File: config.mk
export PLATFORM = ihp-sg13g2
export DESIGN_NAME = ialu_exu_req_ctrl
export DESIGN_NICKNAME = d
export VERILOG_FILES = /design/src/rtl/ialu_req_pkg.sv /design/src/rtl/ialu_exu_req_ctrl.sv
export SDC_FILE = /design/constraint.sdc
export NUM_CORES = 1
export LEC_CHECK = 0
export BUFFER_PORTS_ARGS = -buffer_cell sg13g2_buf_2
export CELL_PAD_IN_SITES_DETAIL_PLACEMENT = 1
export CELL_PAD_IN_SITES_GLOBAL_PLACEMENT = 1
export CORE_AREA = 35 35 155 218
export CTS_CLUSTER_SIZE = 6
export DETAILED_ROUTE_END_ITERATION = 7
export DIE_AREA = 0 0 190 253
export PLACE_DENSITY = 0.84
export SLEW_MARGIN = 20
export SYNTH_ARGS = -nofsm -noshare
export SYNTH_HDL_FRONTEND = slang
export SYNTH_SLANG_ARGS = --single-unit
export TNS_END_PERCENT = 30
File: constraint.sdc
create_clock -name clk -period 1.8 [get_ports clk]
set_input_delay 0.09 -clock clk [delete_from_list [all_inputs] [get_ports clk]]
set_output_delay 0.09 -clock clk [all_outputs]
set_load 0.02 [all_outputs]
File: src/rtl/ialu_req_pkg.sv
// ialu_req_pkg: IALU command encodings, widths and request FSM states shared by the EXU request controller.
package ialu_req_pkg;
   localparam int SCR1_XLEN             = 32;
   localparam int SCR1_IALU_CMD_WIDTH_E = 5;

   typedef enum logic [SCR1_IALU_CMD_WIDTH_E-1:0] {
      SCR1_IALU_CMD_NONE,
      SCR1_IALU_CMD_AND,
      SCR1_IALU_CMD_OR,
      SCR1_IALU_CMD_XOR,
      SCR1_IALU_CMD_ADD,
      SCR1_IALU_CMD_SUB,
      SCR1_IALU_CMD_SUB_LT,
      SCR1_IALU_CMD_SUB_LTU,
      SCR1_IALU_CMD_SUB_EQ,
      SCR1_IALU_CMD_SUB_NE,
      SCR1_IALU_CMD_SUB_GE,
      SCR1_IALU_CMD_SUB_GEU,
      SCR1_IALU_CMD_SLL,
      SCR1_IALU_CMD_SRL,
      SCR1_IALU_CMD_SRA,
      SCR1_IALU_CMD_MUL,
      SCR1_IALU_CMD_MULHU,
      SCR1_IALU_CMD_MULHSU,
      SCR1_IALU_CMD_MULH,
      SCR1_IALU_CMD_DIV,
      SCR1_IALU_CMD_DIVU,
      SCR1_IALU_CMD_REM,
      SCR1_IALU_CMD_REMU
   } type_scr1_ialu_cmd_sel_e;

   typedef enum logic [1:0] {ST_IDLE, ST_ISSUE, ST_RVM_WAIT, ST_RESP} ialu_req_state_e;

   function automatic logic ialu_cmd_is_rvm(input logic [SCR1_IALU_CMD_WIDTH_E-1:0] cmd);
      return cmd >= SCR1_IALU_CMD_MUL && cmd <= SCR1_IALU_CMD_REMU;
   endfunction
endpackage

File: src/rtl/ialu_exu_req_ctrl.sv
// ialu_exu_req_ctrl: single-outstanding EXU request initiator for the IALU, with MUL/DIV wait and timeout.
module ialu_exu_req_ctrl
   import ialu_req_pkg::*;
#(
   parameter int XLEN    = SCR1_XLEN,
   parameter int CMD_W   = SCR1_IALU_CMD_WIDTH_E,
   parameter int TAG_W   = 4,
   parameter int TIMEOUT = 64
) (
   input  logic             clk,
   input  logic             rst_n,
   input  logic             req_vld_i,
   output logic             req_rdy_o,
   input  logic [CMD_W-1:0] req_cmd_i,
   input  logic [XLEN-1:0]  req_op1_i,
   input  logic [XLEN-1:0]  req_op2_i,
   input  logic [TAG_W-1:0] req_tag_i,
   output logic [CMD_W-1:0] exu2ialu_cmd_o,
   output logic [XLEN-1:0]  exu2ialu_main_op1_o,
   output logic [XLEN-1:0]  exu2ialu_main_op2_o,
   output logic             exu2ialu_rvm_cmd_vd_o,
   input  logic [XLEN-1:0]  ialu2exu_main_res_i,
   input  logic             ialu2exu_cmp_res_i,
   input  logic             ialu2exu_rvm_res_rdy_i,
   output logic             rsp_vld_o,
   input  logic             rsp_rdy_i,
   output logic [XLEN-1:0]  rsp_res_o,
   output logic             rsp_cmp_o,
   output logic [TAG_W-1:0] rsp_tag_o,
   output logic             rsp_err_o
);
   localparam int               CNT_W    = (TIMEOUT == 0) ? 1 : $clog2(TIMEOUT + 1);
   localparam logic [CNT_W-1:0] CNT_LAST = CNT_W'((TIMEOUT == 0) ? 0 : TIMEOUT - 1);
   localparam logic [CMD_W-1:0] CMD_NONE = CMD_W'(SCR1_IALU_CMD_NONE);

   ialu_req_state_e  state;
   logic [CMD_W-1:0] cmd_q;
   logic [XLEN-1:0]  op1_q, op2_q, res_q;
   logic [TAG_W-1:0] tag_q;
   logic             cmp_q, err_q, rvm, busy;
   logic [CNT_W-1:0] cnt;

   assign rvm = ialu_cmd_is_rvm(SCR1_IALU_CMD_WIDTH_E'(cmd_q));

   always_ff @(posedge clk or negedge rst_n) begin
      if (!rst_n) begin
         state <= ST_IDLE;
         cmd_q <= CMD_NONE;
         op1_q <= '0;
         op2_q <= '0;
         tag_q <= '0;
         res_q <= '0;
         cmp_q <= 1'b0;
         err_q <= 1'b0;
         cnt   <= '0;
      end else begin
         case (state)
            ST_IDLE: if (req_vld_i) begin
               state <= ST_ISSUE;
               cmd_q <= req_cmd_i;
               op1_q <= req_op1_i;
               op2_q <= req_op2_i;
               tag_q <= req_tag_i;
            end
            ST_ISSUE: begin
               cnt <= '0;
               if (!rvm || ialu2exu_rvm_res_rdy_i) begin
                  state <= ST_RESP;
                  res_q <= ialu2exu_main_res_i;
                  cmp_q <= ialu2exu_cmp_res_i;
                  err_q <= 1'b0;
               end else begin
                  state <= ST_RVM_WAIT;
               end
            end
            ST_RVM_WAIT: begin
               cnt <= (cnt == '1) ? cnt : cnt + 1'b1;
               // a ready result takes priority over an expiring timeout
               if (ialu2exu_rvm_res_rdy_i) begin
                  state <= ST_RESP;
                  res_q <= ialu2exu_main_res_i;
                  cmp_q <= ialu2exu_cmp_res_i;
                  err_q <= 1'b0;
               end else if (TIMEOUT != 0 && cnt == CNT_LAST) begin
                  state <= ST_RESP;
                  res_q <= '0;
                  cmp_q <= 1'b0;
                  err_q <= 1'b1;
               end
            end
            ST_RESP: if (rsp_rdy_i) state <= ST_IDLE;
            default: state <= ST_IDLE;
         endcase
      end
   end

   always_comb begin
      busy                  = state == ST_ISSUE || state == ST_RVM_WAIT;
      req_rdy_o             = state == ST_IDLE;
      exu2ialu_cmd_o        = busy ? cmd_q : CMD_NONE;
      exu2ialu_main_op1_o   = op1_q;
      exu2ialu_main_op2_o   = op2_q;
      exu2ialu_rvm_cmd_vd_o = busy && rvm;
      rsp_vld_o             = state == ST_RESP;
      rsp_res_o             = res_q;
      rsp_cmp_o             = cmp_q;
      rsp_tag_o             = tag_q;
      rsp_err_o             = err_q;
   end
endmodule

* Word-level counts from Yosys, hierarchy flattened
Cells that the tools add are included.
** Word-level totals
- Register bits after elaboration :: 116
- Latch bits :: 0
- RAM bits :: 0
- ROM bits :: 0
- Output and inout port bits :: 110
- Word-level logic and storage cells :: 54
- Memories kept :: 0
** Operators by class
- Add/subtract/negate cells :: 1
- Multipliers :: 0
- Div/mod/pow operators :: 0
- Order comparisons :: 2
- Equal/unequal tests :: 10
- Shift-type cells :: 0
- Multiplexer cells :: 21
- Bitwise logic cells :: 0
- Reductions and logical operators :: 11
** Operators with widths (count)
- 32-bit two-way mux :: 3
- 32-bit one-hot mux with 2 select lines :: 1
- 7-bit one-hot mux with 2 select lines :: 1
- 2-bit two-way mux :: 4
- 2-bit one-hot mux with 4 select lines :: 1
- 7-bit by 1-bit adder with 7-bit output (second input constant) :: 1
- 7-bit by 6-bit equality test with 1-bit output (second input constant) :: 1
- 7-bit equality test (second input constant) :: 1
- 1-bit two-way mux :: 7
- 7-bit two-way mux :: 1
- 2-bit != test (second input constant) :: 3
- 3-bit AND reduction :: 2
- 5-bit by 4-bit >= comparator with 1-bit output (second input constant) :: 1
- 5-bit less-or-equal comparator (second input constant) :: 1
- 5-bit two-way mux :: 1
- 2-bit equality test (second input constant) :: 2
- 1-bit one-hot mux with 2 select lines :: 2
- 2-bit AND reduction :: 2
- 3-bit != test (second input constant) :: 1
- 2-bit by 1-bit equality test with 1-bit output (second input constant) :: 1
- 1-bit logical AND :: 2
- 2-bit zero test :: 1
- 1-bit logical OR :: 2
- 2-bit by 1-bit != test with 1-bit output (second input constant) :: 1
- 2 further kinds :: 2

* Depth between registers and ports, before layout
Gate-level depths: netlist of the first run.
- Depth after elaboration :: 6
- Depth in mapped cells :: 7

* Least setup slack after synthesis of the first run
OpenSTA, ideal clock, no wires.
- Kind :: register -> register
- Start point :: register state[1]
- End point :: register op1_q[10] (netlist: exu2ialu_main_op1_o[10])
- Setup time :: 0.119 ns
- Data arrival time :: 1.058 ns
- Data required time :: 1.681 ns
- Path slack :: 0.624 ns
- Cell stages (with the launch flop) :: 7
- Period minus slack after synthesis :: 1.176 ns
- Cells stage by stage :: dfrbpq_1 buf_1 nor2_1 nand2_1 buf_2 buf_1 mux2_1
** On the way
- Longest elaborated chain between the ends :: 2
** Ends and longest elaborated chain
- start: declaration :: RTL line ialu_exu_req_ctrl.sv:36 : ialu_req_state_e state;
- start signal: assignment :: RTL line ialu_exu_req_ctrl.sv:47 : state <= ST_IDLE;
- start signal: assignment :: RTL line ialu_exu_req_ctrl.sv:59 : state <= ST_ISSUE;
- start signal: assignment :: RTL line ialu_exu_req_ctrl.sv:68 : state <= ST_RESP;
- 2-bit zero test
- named net req_rdy_o :: RTL line ialu_exu_req_ctrl.sv:13 : output logic req_rdy_o,
- 2-bit AND reduction (no line)
- end signal: assignment :: RTL line ialu_exu_req_ctrl.sv:61 : op1_q <= req_op1_i;
- end: declaration :: RTL line ialu_exu_req_ctrl.sv:38 : logic [XLEN-1:0] op1_q, op2_q, res_q;
The timed path passes the listed nets, and every way through them passes these cells.
A chain may end at the register's enable or synchronous reset.

* Worst setup path in the final report of the first run
- Start point :: register cnt[0]
- End point :: register cnt[2]
** On the way
- Longest elaborated chain between the ends :: 3
** Ends and longest elaborated chain
- start: declaration :: RTL line ialu_exu_req_ctrl.sv:41 : logic [CNT_W-1:0] cnt;
- start signal: assignment :: RTL line ialu_exu_req_ctrl.sv:77 : cnt <= (cnt == '1) ? cnt : cnt + 1'b1;
- 7-bit by 1-bit adder with 7-bit output / 7-bit equality test (equally long branches) :: RTL line ialu_exu_req_ctrl.sv:77
- 7-bit two-way mux / 2-bit != test (equally long branches)
- 7-bit one-hot mux with 2 select lines / 2-bit AND reduction (equally long branches)
Parallel ways exist; a longest one is shown, timed or not. The select of a mux whose other input is x is not followed.

==> results.cfg, run 1 <==
[place]
gp_congestion = 0.576
port_buffers = 220
dp.cells = 642
dp_hpwl_mm = 22.7

[route]
wirelength_mm = 36.1
drtIter0Drc = 428
avgViaCountPerCell = 6.40
dr.pass1.iters = 4
post-route-drc-count = 0
vias = 5212
wl_per_cell_um = 44.3
ant_nets = 0

[clock_tree]
clock_sinks = 116
root_buffer = buf_8
clockBufferDepth = 3
htreeDepth = 5
clk_transition_reported_paths_ps = 30
cts_resized = 0
clock_latency_ps = 370
cts_tree = done
cts_buffers = 49

[worst_setup_path]
cp_max_fo = 6
critical_path_class = reg -> reg
arrival_ps = 1670
end_kind = register
crit_required_ps = 1990
critPathLaunchType = register

[logic_synthesis]
yosysSeqAreaShare_pct = 63.9
synthTopCellsByArea = dfrbpq_1 64%, mux2_1 15%, nand4_1 4.2%, o21ai_1 3.9%, inv_1 2.4%
synth_compound_area_share_pct = 5.61
synth_comb_area_leader = multiplexers
synth_top_cell_area_share_pct = 63.9
synth_xor_area_share_pct = 0.163
ys_seq_elements = 116
syn_area_per_cell_sq_um = 22.8
muxShareOfSynthArea_pct = 15.3
synth_largest_area_cell = dfrbpq_1
syn-num-nets = 502
synth.distinct_cells = 28
synth_cells = 391
synth-simple-area-share_pct = 8.91
synth_warnings = 1
syn_area_sq_um = 8900

[sta]
fin_setup_tns_ps = 0
min_period_over_period_pct = 82.1
whs_ps = 21.0
fanout_violations = 1
hold_viol = 0
tightest_slew_ps = 331
drv_slew = 0
finalClockSkew_ps = 13.4
setup_viol = 0
fmax_ghz = 0.676
max_slew_margin_pct = 86.8
period_minus_slack_ps = 1480
rsz0062_at_grt = no

[global_route]
antenna_found_initial = 0
grt.metal3_usage_pct = 12.8
use_metal4_pct = 0.259
grt_use_metal2_pct = 27.3
grt_util_all_layers_pct = 9.71
top_usage_layer = Metal2
grt_pass1_wl_mm = 49.5
grt_overflow_total = 0
grt_pass1_vias = 5180
grt_max_degree = 17

[status]
violations = fanout limit
status = finished with violations

[die]
core_sq_um = 21200
ios = 221
fp-row-count = 47
tap_cells = 0
die_w_um = 190
die_h_um = 253
start_util_pct = 41.9
die_area_sq_um = 48100

[power]
p_leak_nw = 491
power_density_nw_per_um2 = 935
peakVddDrop_v = 0.0143

[finish]
postLayoutCoreUtil_pct = 67.7
instances_no_fill = 815
syn_to_final_growth_pct = 61.6
nNetsFinal = 916
final_cell_mix = 227 x buf_2, 116 x dfrbpq_1, 109 x dlygate4sd3_1
final_common_cell = buf_2
drive_above_1_share_pct = 34.2
antenna_cells = 0

[worst_hold_path]
holdCritPathClass = in -> reg

[flow_run]
drv_cap = 0
flip-flops by register name, summed over array words and instances (netlist names):
signal,count
rsp_tag_o,4
rsp_cmp_o,1
cnt,7
exu2ialu_main_op1_o,32
cmd_q,5
exu2ialu_main_op2_o,32
state,2
rsp_err_o,1
rsp_res_o,32
worst paths after layout:
check	slack, ps	to	depth (start not counted)	from
setup / recovery	320	cnt[2]	5	cnt[0]
hold / removal	20	state[0]	4	req_vld_i
max in group asynchronous	810	exu2ialu_main_op2_o[12]	5	rst_n
hold reg to reg	310	rsp_cmp_o	2	rsp_cmp_o
setup reg to reg	320	cnt[2]	5	cnt[0]
min in group asynchronous	350	state[1]	2	rst_n
metrics by stage:
step,setup slack [ps],power [mW],instance area [sq um]
detailed placement,288,9.22,11000
floorplan,624,7.65,8900
CTS,248,13.1,14400
global placement,348,9.07,11000
global route,242,14.0,14400
finish,322,13.4,14400
final cells by class:
class | instances | area [sq um]
fill | 1215 | 6860
clock inverter | 12 | 65.3
multi-input combinational | 208 | 2670
clock buffer | 49 | 1500
inverter | 40 | 218
sequential | 116 | 5680
timing repair buffer | 390 | 4240
critical path: stages, from the launching register on:
cell,delay [ps]
dfrbpq_1,240
nand3_1,110
buf_1,150
nor2_1,180
nand4_1,340
a221oi_1,280
cells in the mapped netlist:
master         count
dfrbpq_1         116
mux2_1            74
inv_1             40
o21ai_1           38
nand4_1           34
nor2b_1           13
buf_2              9
nand3_1            8
nor2_1             8
buf_1              6
buf_4              6
nand2_1            5
a21oi_1            4
a221oi_1           4
nor3_1             4
a21o_1             3
buf_8              3
nand2b_1           3
a22oi_1            2
dlygate4sd1_1      2
nand3b_1           2
and3_1             1
dlygate4sd2_1      1
mux2_2             1
nor2_2             1
nor4_1             1
or4_1              1
xnor2_1            1
per-layer routing:
| layer | wire, um | part of all wire, % |
|---|---|---|
| Metal5 | 18 | 0.050 |
| Metal4 | 1550 | 4.3 |
| Metal3 | 14000 | 39 |
| Metal2 | 20600 | 57 |
repair_timing:
| action | 4_1_cts | 5_1_grt |
|---|---|---|
| hold buffers | 109 | 0 |
| setup endpoints to repair | 0 | 2 |
| setup buffers | 0 | 3 |
| endpoints found under the hold margin | 110 | 0 |
power by group:
group	switching, mW	internal [mW]
logic	2.27	1.67
registers	0.546	5.18
clock network	1.13	2.65
total	3.95	9.50
kinds of logic (layout without fill, tap and decap cells):
logic type	after synthesis	count (layout)
AOI/OAI and AO/OA	51	51
xor gates and xnor gates	1	1
muxes	75	75
DFF	116	116
buffers and inverters	67	491
and+or+nand+nor	81	81
Power figures use the tool's default switching activity.
==> inputs of run 2 (changes only) <==
- CORE_AREA: 35 35 155 218 -> 35 35 160 224
- DIE_AREA: 0 0 190 253 -> 0 0 195 259
- PLACE_DENSITY: 0.84 -> 0.78
- clock period: 1.8 -> 1.55 ns (I/O delays scaled with it)
==> run 2 against run 1 <==
The run still ends with fanout limit unresolved. Sequential power rose by 16%. Die area rose by 5.1%. Sequential cell count did not move. Wire length fell by 6.0%. Maximum frequency rose by 3.0%. Clock-buffer cell count did not move. Combinational power rose by 13%. First-iteration DRC count fell by 23%. Clock skew fell by 3.8 ps. Clock power rose by 15%. Register-to-register slack got worse by 210 ps. Hold slack improved by 33 ps.
==> results.cfg, run 2 (synthesis gave the netlist of run 1 again) <==
[status]
status = finished with violations
violations = fanout limit

[die]
ios = 221
core_sq_um = 23100
die_w_um = 195
fp-row-count = 49
die_h_um = 259
start_util_pct = 38.5
tap_cells = 0
die_area_sq_um = 50500

[clock_tree]
clock_sinks = 116
htreeDepth = 5
clk_transition_reported_paths_ps = 20
clockBufferDepth = 3
clock_latency_ps = 370
cts_tree = done
cts_setup_buffers = 0
cts_buffers = 49
root_buffer = buf_8

[worst_setup_path]
cp_max_fo = 8
timing.rr.start = cnt[1]
arrival_ps = 1670
crit_required_ps = 1790
critPathLaunchType = register
worstRegToRegCells = 6
reg2reg_slack_ps = 110
end_kind = register
timing.rr.end = rsp_res_o[8]
critical_path_class = reg -> reg

[power]
pwr-share-comb_pct = 28.9
p_leak_nw = 608
peakVddDrop_v = 0.0269
netSwitchingFraction_pct = 28.7
power.internal_mw = 11.0
total_power_mw = 15.5
power_switching_mw = 4.44
power_density_nw_per_um2 = 1070
seqPwrFrac_pct = 42.9
p_clk_share_pct = 28.2

[sta]
finalClockSkew_ps = 9.61
tightest_slew_ps = 249
rsz0062_at_grt = no
max_slew_margin_pct = 90.1
drv_slew = 0
setup_viol = 0
fin_setup_tns_ps = 0
hold_viol = 0
fmax_ghz = 0.697
period_minus_slack_ps = 1440
fanout_violations = 1
min_period_over_period_pct = 92.6

[route]
post-route-drc-count = 0
dr_wl_metal4_um = 710
wl_per_cell_um = 41.3
vias = 4813
avgViaCountPerCell = 5.86
drtIter0Drc = 328
wl_metal3_mm = 13.7
ant_nets = 0
wirelength_metal2_mm = 19.5
wirelength_mm = 33.9
dr.pass1.iters = 4

[finish]
nNetsFinal = 922
drive_above_1_share_pct = 33.7
final_cell_mix = 225 x buf_2, 116 x dfrbpq_1, 109 x dlygate4sd3_1
final_common_cell = buf_2
antenna_cells = 0
syn_to_final_growth_pct = 62.1

[global_route]
grt_pass1_wl_mm = 47.8
grt_util_all_layers_pct = 8.80
grt_pass1_vias = 5232
grt_overflow_total = 0
grt_max_degree = 17
antenna_found_initial = 0

[flow_run]
drv_cap = 0

[place]
gp_congestion = 0.609
dp_hpwl_mm = 22.3
port_buffers = 220

[worst_hold_path]
holdCritPathClass = in -> async
-- run 2: cell types whose count changed in the layout (fill, tap and decap cells not counted) --
| cell | previous run | this run |
|---|---|---|
| buf_1 | 53 | 61 |
| buf_2 | 227 | 225 |
-- run 2: worst max-delay path by stage --
stage	startpoint	to	slack, ps	cells past startpoint
detailed placement	cnt[1]	rsp_res_o[8]	140	6
global route	cnt[0]	rsp_res_o[5]	70	6
global placement	cnt[0]	rsp_res_o[3]	220	6
CTS	cnt[1]	rsp_res_o[8]	160	6
finish	cnt[1]	rsp_res_o[8]	110	6
floorplan	state[1]	exu2ialu_main_op1_o[10]	370	6
-- run 2: routing by layer --
layer / track usage, % / up-vias / share of wire [%]
Metal2: 24.0 / 2399 / 57
Metal1: - / 2323 / -
Metal4: 0 / 0 / 2.1
Metal5: 0 / - / 0
Metal3: 12.6 / 91 / 41
-- run 2: area by class of cell --
type	count	area [sq um]
sequential	116	5680
timing repair buffer	396	4280
multi-input combinational	208	2670
clock buffer	49	1500
fill	1371	8700
clock inverter	12	65.3
inverter	40	218
-- run 2: power by group through the flow --
stage                     sequential (mW)  clock, mW  combinational [mW]
after detailed placement             6.56          0                4.16
after CTS                            6.55       4.34                4.35
final                                6.63       4.36                4.46
after global placement               6.51          0                4.03
after floorplan                      7.13          0                1.75
after global routing                 6.73       4.56                4.81
-- run 2: critical path: stages, from the launching register on --
cell      delay, ps
dfrbpq_1        220
nand3_1         130
or4_1           260
a221oi_1        140
buf_1           220
buf_1           230
o21ai_1         110
-- run 2: timing repair --
action	CTS	global route
endpoints found under the setup margin	0	0
hold endpoints to repair	109	0
gates resized for setup	0	0
hold buffers	109	0
-- run 2: stage by stage --
step	std cells	setup slack, ps	utilization [%]	cell area [sq um]	hold slack (ps)
finish	821	114	62.4	14400	53.9
global route	821	69.4	62.4	14400	44.1
CTS	821	156	62.4	14400	56.7
detailed placement	651	142	47.9	11100	251
global placement	651	224	47.9	11100	247
floorplan	391	374	-	8900	175
==> inputs of run 3 (changes only) <==
- ABC_AREA: default -> 1
- CORE_AREA: 35 35 160 224 -> 35 35 160 225
- DIE_AREA: 0 0 195 259 -> 0 0 195 260
- PLACE_DENSITY: 0.78 -> 0.79
- SKIP_CTS_REPAIR_TIMING: default -> 1
==> run 3 against run 2 <==
The flow still finishes with violations (fanout limit). Clock power about the same. Total power up 4.3%. Register-to-register slack worse by 20 ps. Hold slack better by 74 ps. Sequential cell count unchanged. Via count about the same. Combinational power up 14%. Core utilization up 0.75 points. Global-route usage down 1.8 points. Critical endpoint is now rsp_res_o[19]. Highest routed layer unchanged.
==> results.cfg, run 3 <==
[logic_synthesis]
synth_cells = 401
yosysMostFrequentCell = dfrbpq_1
syn_area_sq_um = 9150
yosys-top-cells-count = 116 x dfrbpq_1, 70 x mux2_1, 65 x nand2_2
synth_top_cell_area_share_pct = 62.1
synth_ff_type = dfrbpq_1
syn-num-nets = 512
syn_area_per_cell_sq_um = 22.8
synth.distinct_cells = 25
synthTopCellsByArea = dfrbpq_1 62%, mux2_1 14%, nand2_2 7.7%, nand4_1 4.2%, nand2_1 2.6%
synth_largest_area_cell = dfrbpq_1
yosysSeqAreaShare_pct = 62.1
ys_seq_elements = 116
synth_warnings = 1

[power]
peakVddDrop_v = 0.0153
power_density_nw_per_um2 = 1110
p_leak_nw = 600
total_power_mw = 16.1

[sta]
setup_viol = 0
fin_setup_tns_ps = 0
final.setup.worst_slack_ps = 92.5
max_slew_margin_pct = 89.3
rsz0062_at_grt = no
tightest_slew_ps = 267
drv_slew = 0
finalClockSkew_ps = 7.51
whs_ps = 128
fmax_ghz = 0.686
hold_viol = 0
period_minus_slack_ps = 1460
fanout_violations = 1
min_period_over_period_pct = 94.0

[clock_tree]
root_buffer = buf_8
htreeDepth = 5
clockBufferDepth = 3
cts_tree = done
cts_buffers = 49
clock_sinks = 116
clk_transition_reported_paths_ps = 30
clock_latency_ps = 370

[die]
start_util_pct = 39.6
die_area_sq_um = 50700
die_w_um = 195
fp-row-count = 49
ios = 221
die_h_um = 260
core_sq_um = 23100
tap_cells = 0

[route]
ant_nets = 0
vias = 4815
post-route-drc-count = 0
wl_per_cell_um = 40.1
avgViaCountPerCell = 5.84
drtIter0Drc = 271
dr.pass1.iters = 4
wirelength_mm = 33.1

[worst_setup_path]
critPathLaunchType = register
crit_required_ps = 1790
critical_path_class = reg -> reg
end_kind = register
cp_max_fo = 8
timing.rr.start = cmd_q[1]
critPathLaunch = cmd_q[1]
arrival_ps = 1700

[global_route]
grt_max_degree = 17
grt_pass1_vias = 4379
grt_overflow_total = 0
grt_pass1_wl_mm = 38.2
antenna_found_initial = 1
grt_util_all_layers_pct = 6.96

[finish]
final_cell_mix = 226 x buf_2, 116 x dfrbpq_1, 109 x dlygate4sd3_1
drive_above_1_share_pct = 43.4
multiInputGateArea_sq_um = 2970
syn_to_final_growth_pct = 59.4
antenna_cells = 0
final_common_cell = buf_2
ff_latch_area_sq_um = 5680
final_area_sq_um = 14600
nNetsFinal = 926
fillCellCount = 1368

[status]
violations = fanout limit
status = finished with violations

[flow_run]
drv_cap = 0

[place]
port_buffers = 220
dp_hpwl_mm = 22.2
gp_congestion = 0.588
dp_slack_ps = 178
place_area_sq_um = 11200

[worst_hold_path]
holdCritPathClass = in -> async
[run 3: worst paths after layout]
path	end	slack, ps	depth (start not counted)
max in group asynchronous	exu2ialu_main_op1_o[28]	1020	3
hold reg to reg	rsp_res_o[31]	290	2
hold / removal	exu2ialu_main_op1_o[27]	130	2
min in group clk	rsp_res_o[23]	270	4
setup / recovery	rsp_res_o[19]	90	9
setup reg to reg	rsp_res_o[19]	90	9
[run 3: layout make-up]
type	instances	share of cell area [%]
clock inverter	12	0.448
multi-input combinational	244	20.4
clock buffer	49	10.3
timing repair buffer	386	29.1
sequential	116	38.9
inverter	18	0.783
[run 3: routing by layer]
layer	wire length, um	GRT usage (%)
Metal2	19400	17.9
Metal3	12900	10.7
Metal4	788	0
Metal5	0	0
[run 3: logic make-up (layout without fill, tap and decap cells)]
kind of cell,after synthesis,after routing,synth area share (%)
buf+inv,41,465,5.43
mux,70,70,13.9
compound gates,11,11,1.13
simple gates,163,163,17.5
flops,116,116,62.1
[run 3: stage by stage]
step                util, %  cells
floorplan                 -    401
finish                 63.1    825
global placement       48.5    653
global route           63.1    825
CTS                    55.3    714
detailed placement     48.5    653
[run 3: report_power, final]
part	switching, mW	internal (mW)
clock network	1.25	3.08
registers	0.621	6.08
logic	2.93	2.17
[run 3: worst max-delay path, cell delays in order, from the launching register on]
cell      delay [ps]
dfrbpq_1         220
nand2_2           70
nor2_2            50
nand2_1           70
nand3_1           80
buf_1            190
buf_1            180
buf_1            210
nand4_1          200
nand2_2           60
